### config.mk
export PLATFORM = asap7
export DESIGN_NAME = ftdi_tx_arbiter
export DESIGN_NICKNAME = d
export VERILOG_FILES = /design/src/rtl/ftdi_tx_arbiter.sv
export SDC_FILE = /design/constraint.sdc
export NUM_CORES = 1
export LEC_CHECK = 0
export BUFFER_PORTS_ARGS = -buffer_cell BUFx2_ASAP7_75t_R
export CORE_MARGIN = 2
export CORE_UTILIZATION = 43
export CORNER = WC
export CTS_CLUSTER_DIAMETER = 30
export CTS_CLUSTER_SIZE = 20
export DETAILED_ROUTE_END_ITERATION = 8
export MAX_ROUTING_LAYER = M5
export PLACE_DENSITY = 0.72
export SLEW_MARGIN = 15
export SYNTH_ARGS = -nofsm -noshare
export SYNTH_HDL_FRONTEND = slang
export SYNTH_SLANG_ARGS = --single-unit
### constraint.sdc
# times in ps, capacitances in fF
create_clock -name iClk -period 414 [get_ports iClk]
set_input_delay 20.7 -clock iClk [delete_from_list [all_inputs] [get_ports iClk]]
set_output_delay 20.7 -clock iClk [all_outputs]
set_load 2 [all_outputs]
### src/rtl/ftdi_tx_arbiter.sv
// ftdi_tx_arbiter: round-robin framer of two packet sources into the FTDI TX FIFO.
// Define FTDI_TX_CSUM_EN to append a two's-complement checksum byte to every frame.
module ftdi_tx_arbiter #(
    parameter logic [7:0] pSyncByte = 8'hAA,
    parameter int         pMaxLen   = 64
) (
    input  logic       iClk,
    input  logic       iRst,
    input  logic [1:0] iReq,
    input  logic [7:0] iLen0,
    input  logic [7:0] iLen1,
    input  logic [7:0] iData0,
    input  logic [7:0] iData1,
    input  logic [1:0] iEmpty,
    output logic [1:0] oRdEn,
    output logic       oWrEn,
    output logic [7:0] oWrData,
    input  logic       iWrFull,
    output logic [1:0] oGnt,
    output logic [1:0] oDone,
    output logic       oBusy,
    output logic       oLenErr
);
    localparam logic [7:0] MAX_LEN = 8'(pMaxLen);

    typedef enum logic [2:0] {
        IDLE, SYNC, ID, LEN, PAYLOAD,
`ifdef FTDI_TX_CSUM_EN
        CSUM,
`endif
        DONE
    } state_t;

`ifdef FTDI_TX_CSUM_EN
    localparam state_t TAIL = CSUM;
`else
    localparam state_t TAIL = DONE;
`endif

    state_t     state_q, state_d;
    logic [1:0] gnt_q, gnt_d, done_q, done_d;
    logic [7:0] cnt_q, cnt_d, len_q, len_d, len_in;
    logic       len_err_q, len_err_d, ch_q, ch_d, last_q, last_d, sel, xfer;
`ifdef FTDI_TX_CSUM_EN
    logic [7:0] csum_q, csum_d;
`endif

    always_comb begin
        sel       = (iReq == 2'b11) ? ~last_q : iReq[1];
        len_in    = sel ? iLen1 : iLen0;
        xfer      = !iWrFull && !iEmpty[ch_q];
        state_d   = state_q;
        gnt_d     = gnt_q;
        cnt_d     = cnt_q;
        len_d     = len_q;
        len_err_d = len_err_q;
        ch_d      = ch_q;
        last_d    = last_q;
        oWrEn     = 1'b0;
        oWrData   = 8'h00;
        oRdEn     = 2'b00;
        case (state_q)
            IDLE: if (|iReq) begin
                ch_d      = sel;
                len_d     = (len_in > MAX_LEN) ? MAX_LEN : len_in;
                len_err_d = len_err_q || (len_in > MAX_LEN);
                gnt_d     = sel ? 2'b10 : 2'b01;
                cnt_d     = 8'd0;
                state_d   = SYNC;
            end
            SYNC: begin
                oWrEn   = !iWrFull;
                oWrData = pSyncByte;
                state_d = oWrEn ? ID : SYNC;
            end
            ID: begin
                oWrEn   = !iWrFull;
                oWrData = {7'b0, ch_q};
                state_d = oWrEn ? LEN : ID;
            end
            LEN: begin
                oWrEn   = !iWrFull;
                oWrData = len_q;
                state_d = !oWrEn ? LEN : (len_q != 8'd0) ? PAYLOAD : TAIL;
            end
            PAYLOAD: begin
                oWrEn   = xfer;
                oRdEn   = xfer ? {ch_q, !ch_q} : 2'b00;
                oWrData = ch_q ? iData1 : iData0;
                cnt_d   = xfer ? cnt_q + 8'd1 : cnt_q;
                state_d = (xfer && cnt_q == len_q - 8'd1) ? TAIL : PAYLOAD;
            end
`ifdef FTDI_TX_CSUM_EN
            CSUM: begin
                oWrEn   = !iWrFull;
                oWrData = 8'd0 - csum_q;
                state_d = oWrEn ? DONE : CSUM;
            end
`endif
            DONE: begin
                gnt_d   = 2'b00;
                last_d  = ch_q;
                state_d = IDLE;
            end
            default: state_d = IDLE;
        endcase
`ifdef FTDI_TX_CSUM_EN
        csum_d = (state_q == IDLE) ? 8'd0 :
                 (oWrEn && state_q inside {ID, LEN, PAYLOAD}) ? csum_q + oWrData : csum_q;
`endif
        // Pulse while sitting in DONE so the requester can drop iReq before IDLE samples it.
        done_d = (state_d == DONE && state_q != DONE) ? {ch_q, !ch_q} : 2'b00;
    end

    always_ff @(posedge iClk or posedge iRst) begin
        if (iRst) begin
            state_q   <= IDLE;
            gnt_q     <= 2'b00;
            done_q    <= 2'b00;
            cnt_q     <= 8'd0;
            len_q     <= 8'd0;
            len_err_q <= 1'b0;
            ch_q      <= 1'b0;
            last_q    <= 1'b1;
`ifdef FTDI_TX_CSUM_EN
            csum_q    <= 8'd0;
`endif
        end else begin
            state_q   <= state_d;
            gnt_q     <= gnt_d;
            done_q    <= done_d;
            cnt_q     <= cnt_d;
            len_q     <= len_d;
            len_err_q <= len_err_d;
            ch_q      <= ch_d;
            last_q    <= last_d;
`ifdef FTDI_TX_CSUM_EN
            csum_q    <= csum_d;
`endif
        end
    end

    assign oGnt    = gnt_q;
    assign oDone   = done_q;
    assign oLenErr = len_err_q;
    assign oBusy   = state_q != IDLE;
endmodule

==> Word level (Yosys, flattened, before mapping) <==
Cells that the tools add are included.
{ "classes": {"n_mux": 24, "eq_ne": 11, "n_addsub": 2, "reduce_logical": 17, "n_lt_le_gt_ge": 2, "bitwise_logic": 1} }
{ "ops": {"columns": ["op", "n"], "rows": [
  ["2-to-1 mux 8 bit", 5],
  ["case mux 8 bit (4 select lines)", 1],
  ["case mux 8 bit (2 select lines)", 1],
  ["case mux 3 bit (5 select lines)", 1],
  ["2-to-1 mux 2 bit", 6],
  ["== test 3 bit, second input constant", 3],
  ["adder 8 x 1 -> 8 bit, second input constant", 1],
  ["== test 8 bit", 1],
  ["greater-than comparator 8 x 7 -> 1 bit, second input constant", 1],
  ["nonzero test 8 bit", 1],
  ["subtractor 8 x 1 -> 8 bit, second input constant", 1],
  ["== test 3 x 2 -> 1 bit, second input constant", 2],
  ["2-to-1 mux 1 bit", 6],
  ["2-to-1 mux 3 bit", 2],
  ["inequality test 2 bit, second input constant", 2],
  ["case mux 2 bit (2 select lines)", 1],
  ["AND reduction 2 bit", 2],
  ["nonzero test 2 bit", 2],
  ["== test 3 x 1 -> 1 bit, second input constant", 1],
  ["logical AND 1 bit", 3],
  ["logical NOT 1 bit", 3],
  ["logical NOT 3 bit", 1],
  ["inequality test 3 bit, second input constant", 1],
  ["AND reduction 3 bit", 1],
  ["8 further kinds", 8]
]} }
{ "word_totals": {"ff_bits": 26, "elab_cells": 65, "inputBits": 39, "output_inout_bits": 17} }

==> Longest topological paths before layout <==
Gate-level depths: netlist of the first run.
{ "depth": {"depth_word": 10, "ltp_mapped": 8, "mapped_depth_nobuf": 6} }

==> Least setup slack after synthesis of the first run <==
No wires, ideal clock.
{ "synth_path": {"path_type": "reg2reg", "start": "register state_q[0]", "end": "register cnt_q[6]", "t_arrival_ps": 442.7, "path_slack_ps": -62.7, "path_buffers": 0, "period_less_slack_ps": 476.7, "t_required_ps": 380.0, "stages_incl_launch_ff": 7, "setup_time_ps": 34.0, "cell_sequence": "DFFASRHQNx1 AND3x1 OAI21x1 OA21x2 OR5x1 XOR2x2 AND2x2"} }
{ "synth_via": {"elab_chain_len": 3, "word_cells_on_any_way": 7, "cone_classes": "3 x eq/ne; 1 x mux; 3 x reduce/logical"} }
{ "synth_lines": {"columns": ["element", "line", "source"], "rows": [
  ["from (decl)", "40", "state_t state_q, state_d;"],
  ["from (signal assigned)", "129", "state_q <= state_d;"],
  ["== test 3 bit or logical NOT 3 bit (tied branches)", "62", "case (state_q)"],
  ["inequality test 2 bit (no line) or nonzero test 2 bit (tied branches)", null, null],
  ["AND reduction 3 bit (no line)", null, null],
  ["to (signal assigned)", "132", "cnt_q <= cnt_d;"],
  ["to (decl)", "42", "logic [7:0] cnt_q, cnt_d, len_q, len_d, len_in;"]
]} }
Several ways; a longest one is shown, not always the timed one.
A chain may end at the register's enable or synchronous reset.

==> Worst setup path after layout of the first run <==
{ "layout_path": {"start": "register len_q[1]", "end": "register done_q[0], in the netlist oDone[0]"} }
{ "layout_via": {"elab_chain_len": 8, "word_cells_on_any_way": 11, "cone_classes": "1 x add/sub; 2 x eq/ne; 5 x mux; 3 x reduce/logical"} }
{ "layout_lines": {"columns": ["element", "line", "source"], "rows": [
  ["from (decl)", "42", null],
  ["from (signal assigned)", "133", "len_q <= len_d;"],
  ["subtractor 8 x 1 -> 8 bit", "91", "state_d = (xfer && cnt_q == len_q - 8'd1) ? TAIL : PAYLOAD;"],
  ["== test 8 bit", "91", null],
  ["logical AND 1 bit", "91", null],
  ["2-to-1 mux 1 bit", "91", null],
  ["case mux 3 bit (5 select lines) *", "62", null],
  ["via state_d[0]", "40", null],
  ["== test 3 bit *", "112", "done_d = (state_d == DONE && state_q != DONE) ? {ch_q, !ch_q} : 2'b00;"],
  ["logical AND 1 bit *", "112", null],
  ["2-to-1 mux 2 bit *", "112", null],
  ["via done_d[0]", "41", "logic [1:0] gnt_q, gnt_d, done_q, done_d;"],
  ["to (signal assigned)", "131", "done_q <= done_d;"],
  ["to (decl)", "41", null]
]} }
The timed path passes the listed nets; every way through them passes the cells marked *.

==> impl_metrics.tcl, run 1 <==
set metrics [dict create \
    outcome "complete, but fails checks" \
    violations "setup timing" \
    finalCritPeriodShare 1.074 \
    grt_pass1_wl_mm 1.161 \
    hold_violations 0 \
    ant_nets 0 \
    grt-ovfl-total 0 \
    power_density_nw_per_um2 10940 \
    yosysTopAreaCell "DFFASRHQNx1" \
    tightest_slew_ps 236.1 \
    yosysMostFrequentCell "DFFASRHQNx1" \
    first_pass_iters 4 \
    async_reset_ff_frac 1.000 \
    clockBufferDepth 2 \
    cts_root_buf "BUFx2" \
    path_clk_slew_ps 70 \
    area_delta_synth_final_pct 43.42 \
    routedWlPerCell_um 1.783 \
    worst-setup-path-type "reg2reg" \
    grt_pass1_vias 2433 \
    io_buffer_count 55 \
    cts_tree "built" \
    fin_ws_ps -30.74 \
    rsz0062_at_grt "true" \
    die-area_um2 146.9 \
    final_area_um2 40.69 \
    vdd_drop_max_v 0.003281 \
    gp_congestion 0.6661 \
    layout.nets 396 \
    syn_inst 222 \
    cts.sinks 25 \
    diodes 0 \
    grtUsageTotal 0.07775 \
    drv_cap 0 \
    ys_types 32 \
    fin_skew_ps 8.743 \
    fin_cells 414 \
    ys_ff_latch 25 \
    synth.area.top_cells "DFFASRHQNx1 (33%), AND2x2 (7.1%), AO21x1 (5.2%), OAI21x1 (4.9%), AOI21x1 (4.5%)" \
    netlist_area_um2 28.37 \
    postRouteWirelength_um 738 \
    start_kind "register" \
    viasPerCell 6.138 \
    numCtsBuffers 3 \
    period_needed_ps 444.7 \
    core_um2 63.00 \
    synth_top_area_share 0.3340 \
    fp.dieH_um 12.12 \
    max_freq_ghz 2.249 \
    synth_top_flop_cell "DFFASRHQNx1" \
    htreeDepth 1 \
    num_io_pins 56 \
    final_layout_size_suffix_gt1_frac 0.5393 \
    pre_cts_ws_ps -23.09 \
    clk_latency_ps 77 \
    placed_area_um2 36.49 \
    power_mw 0.4451 \
    hp-class "in2reg" \
    fp-row-count 29 \
    leakagePower_nw 476.9 \
    die_w_um 12.12 \
    grt_start_max_net_pins 27 \
    drtIter0Drc 67 \
    synth_warnings 1 \
    fin_util 0.6459 \
    avgSynthCellArea_um2 0.1278 \
    crit_fanout 5 \
    route.detailed.drc 0 \
    synth_common_cells "DFFASRHQNx1 (25), AND2x2 (23), AO21x1 (17), BUFx2 (17), INVx1 (17)" \
    cp.required_ps 465 \
    place_hpwl_um 593.4 \
    endpoint_kind "register" \
    arrival_ps 496 \
    max_slew_margin 0.2622 \
    finalSetupViolations 12 \
    via_count 2541 \
    dp_cells 379 \
    initial_core_util 0.4504 \
    maxSlewViolCount 0 \
    seq_area_frac_synth 0.3340 \
]
[metrics by stage]
step           hold WS [ps]  TNS (ps)
2_1_floorplan         54.08    -153.0
3_3_place_gp          63.42    -52.36
3_5_place_dp          64.48    -81.08
4_1_cts               9.079    -185.7
5_1_grt               6.685    -457.8
6_report              9.330    -209.6
[layout make-up]
type                    count  area, um2
fillers                   344      22.31
multi-input cells         160      16.88
repair buffers            125      10.34
flip-flops and latches     25      9.477
well taps                  58      1.691
tie cells                  25      1.094
inverters                  17     0.7873
clock buffers               4     0.4228
[worst max-delay path, stage by stage, from the launching register on]
cell,delay [ps]
DFFASRHQNx1,127
XOR2x2,55
OR3x1,45
AO221x1,42
OR5x1,69
OAI21x1,32
AND3x2,48
[layer usage]
metal | up-vias | track usage | routed length [um]
M1 | 1007 | - | -
M2 | 1347 | 0.1284 | 261
M3 | 162 | 0.1171 | 350
M4 | 25 | 0.02910 | 101
M5 | 0 | 0.01644 | 25
M6 | 0 | - | 0
M7 | - | - | 0
[sequential cells by signal (all words and copies together), names as in the netlist]
| name | cells |
|---|---|
| oGnt | 2 |
| len_q | 7 |
| cnt_q | 8 |
| state_q | 3 |
| oDone | 2 |
| ch_q | 1 |
| oLenErr | 1 |
| last_q | 1 |
[placed cells by master (no fill, tap or decap), types with 10 or more instances in the layout]
cell,count
INVx1,15
TIEHIx1,25
OR3x1,11
AO21x1,16
OA21x2,10
AND2x2,21
BUFx3,21
DFFASRHQNx1,25
BUFx6f,12
BUFx2,94
OAI21x1,12
AOI21x1,11
NAND2x1,12
AND3x1,11
[cells by family (layout without fill, tap and decap cells)]
| family | after synthesis | count (layout) | share of synthesized area |
|---|---|---|---|
| simple gates | 84 | 84 | 0.2729 |
| compound gates | 66 | 66 | 0.2554 |
| buf+inv | 36 | 146 | 0.07914 |
| flops | 25 | 25 | 0.3340 |
| xor+xnor | 10 | 10 | 0.05704 |
| other cells | 1 | 25 | 0.001542 |
[where the power goes]
group / switching (mW) / internal, mW
registers: 0.0154 / 0.0734
clock network: 0.0175 / 0.0139
logic: 0.148 / 0.177
total: 0.181 / 0.264
[what timing repair did]
action / 4_1_cts / 5_1_grt
endpoints found under the hold margin: 20 / 0
gates resized for setup: 37 / 15
setup buffers: 15 / 12
hold buffers: 5 / 0
pin swaps: 17 / 13
endpoints found under the setup margin: 17 / 22
[path summary, 6_finish.rpt]
check	slack, ps	start	depth (start not counted)	endpoint
setup / recovery	-31	len_q[1]$_DFFE_PP0P_	6	oDone[0]$_DFF_PP0_
hold / removal	9	iLen1[3]	3	len_q[3]$_DFFE_PP0P_
setup reg to reg	-31	len_q[1]$_DFFE_PP0P_	6	oDone[0]$_DFF_PP0_
hold reg to reg	80	oLenErr$_DFFE_PP0P_	1	oLenErr$_DFFE_PP0P_
max in group asynchronous	253	iRst	4	oDone[0]$_DFF_PP0_
min in group asynchronous	19	iRst	3	oDone[1]$_DFF_PP0_
Note: power is estimated with default switching activity, not from simulation.
==> run 2: changes to the inputs <==
Settings changed: BUFFER_PORTS_ARGS -buffer_cell BUFx2_ASAP7_75t_R to -buffer_cell BUFx3_ASAP7_75t_R.
==> impl_metrics.tcl, run 2 (synthesized netlist as in run 1, its figures left out) <==
set metrics [dict create \
    grtUsageTotal 0.07505 \
    via_count 2487 \
    tightest_slew_ps 187.0 \
    final_cell_mix "BUFx3 (64), BUFx2 (45), DFFASRHQNx1 (25), TIEHIx1 (25), AND2x2 (21)" \
    max_slew_margin 0.4155 \
    outcome "complete, but fails checks" \
    layout_commonest_cell "BUFx3" \
    rsz0062_at_grt "true" \
    largest_reg_flops 8 \
    period_needed_ps 446.7 \
    core_um2 63.00 \
    m4WireLength_um 89 \
    layout.nets 389 \
    cts_root_buf "BUFx2" \
    reg.largest.list "cnt_q (8), len_q (7), state_q (3)" \
    clockBufferDepth 2 \
    path_clk_slew_ps 69 \
    start_kind "register" \
    die-area_um2 146.9 \
    place_hpwl_um 574.6 \
    critPathMostFrequentCell "AO21x1" \
    fin_util 0.6466 \
    num_io_pins 56 \
    n_fill_cell 348 \
    cts.sinks 25 \
    htreeDepth 1 \
    grt-ovfl-total 0 \
    initial_core_util 0.4504 \
    endpoint_kind "primary output" \
    io_buffer_count 55 \
    die_w_um 12.12 \
    routedWlPerCell_um 1.762 \
    diodes 0 \
    setup_tns_ps -205.2 \
    crit_fanout 12 \
    gp_congestion 0.6741 \
    drv_cap 0 \
    maxSlewViolCount 0 \
    viasPerCell 6.111 \
    finalSetupViolations 13 \
    regMostFlops "cnt_q" \
    violations "setup timing" \
    fp.dieH_um 12.12 \
    max_freq_ghz 2.238 \
    area_delta_synth_final_pct 43.57 \
    ant_nets 0 \
    numCtsBuffers 3 \
    arrival_ps 426 \
    vdd_drop_max_v 0.002894 \
    wl_m3_um 334 \
    grt_pass1_vias 2355 \
    crit_family "flip-flops" \
    leakagePower_nw 488.5 \
    fin_skew_ps 7.222 \
    finalCritPeriodShare 1.079 \
    fp-row-count 29 \
    cp.required_ps 393 \
    first_pass_iters 2 \
    hp-class "in2async" \
    postRouteWirelength_um 717 \
    hold_violations 0 \
    cp_slowest_cell "DFFASRHQNx1" \
    highest_layer "M5" \
    worst-path-buf-inv 3 \
    grt_start_max_net_pins 27 \
    drtIter0Drc 65 \
    m2Wirelength_um 266 \
    power_density_nw_per_um2 10720 \
    worst-setup-path-type "reg2out" \
    cts_tree "built" \
    cpPeakStageDelay_ps 121 \
    crit_chain "INVx1 > BUFx6f > AO21x1 > AND3x1 > OA21x2 > AO21x1 > BUFx3" \
    route.detailed.drc 0 \
    final_layout_size_suffix_gt1_frac 0.5215 \
    clk_latency_ps 76 \
    grt_pass1_wl_mm 1.129 \
    fin_ws_ps -32.73 \
]
==> run 2: cell count changes in the layout (fill, tap and decap cells not counted) <==
cell	delta
BUFx10	-1
BUFx2	-49
BUFx12f	+1
NAND2x2	-1
OR3x1	+1
NAND2x1	+1
AO21x1	+1
OR3x2	-1
BUFx3	+43
BUFx4f	-1
AO21x2	-1
==> run 2: repair_timing <==
item / 4_1_cts / 5_1_grt
pin swaps: 11 / 9
hold buffers: 5 / 0
setup endpoints to repair: 17 / 22
resized for setup: 22 / 20
endpoints found under the hold margin: 16 / 0
setup buffers: 14 / 5
==> run 2: metal layers <==
layer	global-route usage	vias to the layer above
M4	0.02696	27
M5	0.01589	0
M1	-	993
M2	0.1222	1317
M3	0.1153	150
M7	-	-
M6	-	0
==> run 2: layout make-up <==
type / count / area [um2] / area share
Inverter: 17 / 0.7873 / 0.01933
Tap cell: 58 / 1.691 / 0.04152
Clock buffer: 4 / 0.2916 / 0.007158
Timing Repair Buffer: 118 / 10.60 / 0.2602
Multi-Input combinational cell: 160 / 16.80 / 0.4123
Tie cell: 25 / 1.094 / 0.02684
Sequential cell: 25 / 9.477 / 0.2326
==> run 2: worst register-to-register path, stage delays in order (launching register included) <==
cell         delay, ps
DFFASRHQNx1        121
AND2x2              45
AO21x1              44
OA21x2              46
OR5x1               81
XOR2x2              58
AND2x2              28
==> run 2: final timing paths <==
| kind | endpoint | cells past startpoint | start | slack, ps |
|---|---|---|---|---|
| hold / removal | oGnt[1]$_DFFE_PP0P_ | 3 | iRst | 3 |
| hold reg to reg | oLenErr$_DFFE_PP0P_ | 1 | oLenErr$_DFFE_PP0P_ | 77 |
| min in group iClk | len_q[3]$_DFFE_PP0P_ | 3 | iLen1[3] | 7 |
| max in group asynchronous | cnt_q[3]$_DFFE_PP0P_ | 4 | iRst | 273 |
| setup reg to reg | cnt_q[6]$_DFFE_PP0P_ | 6 | ch_q$_DFFE_PP0P_ | -24 |
| setup / recovery | oWrData[5] | 7 | ch_q$_DFFE_PP0P_ | -33 |
==> run 2: power by group <==
group	switching, mW	internal [mW]
Combinational	0.144	0.178
Sequential	0.0154	0.0734
Clock	0.0176	0.00770
==> run 2: through the flow <==
stage | hold WS [ps] | instances | cell area [um2] | total power, mW | setup slack (ps)
2_1_floorplan | 54.08 | 246 | 29.45 | 0.3023 | -59.67
3_3_place_gp | 53.97 | 380 | 37.37 | 0.3664 | -17.01
3_5_place_dp | 54.75 | 380 | 37.37 | 0.3681 | -23.75
4_1_cts | 4.251 | 402 | 39.85 | 0.4229 | -27.44
5_1_grt | 3.876 | 407 | 40.74 | 0.4545 | -45.84
6_report | 3.223 | 407 | 40.74 | 0.4366 | -32.73
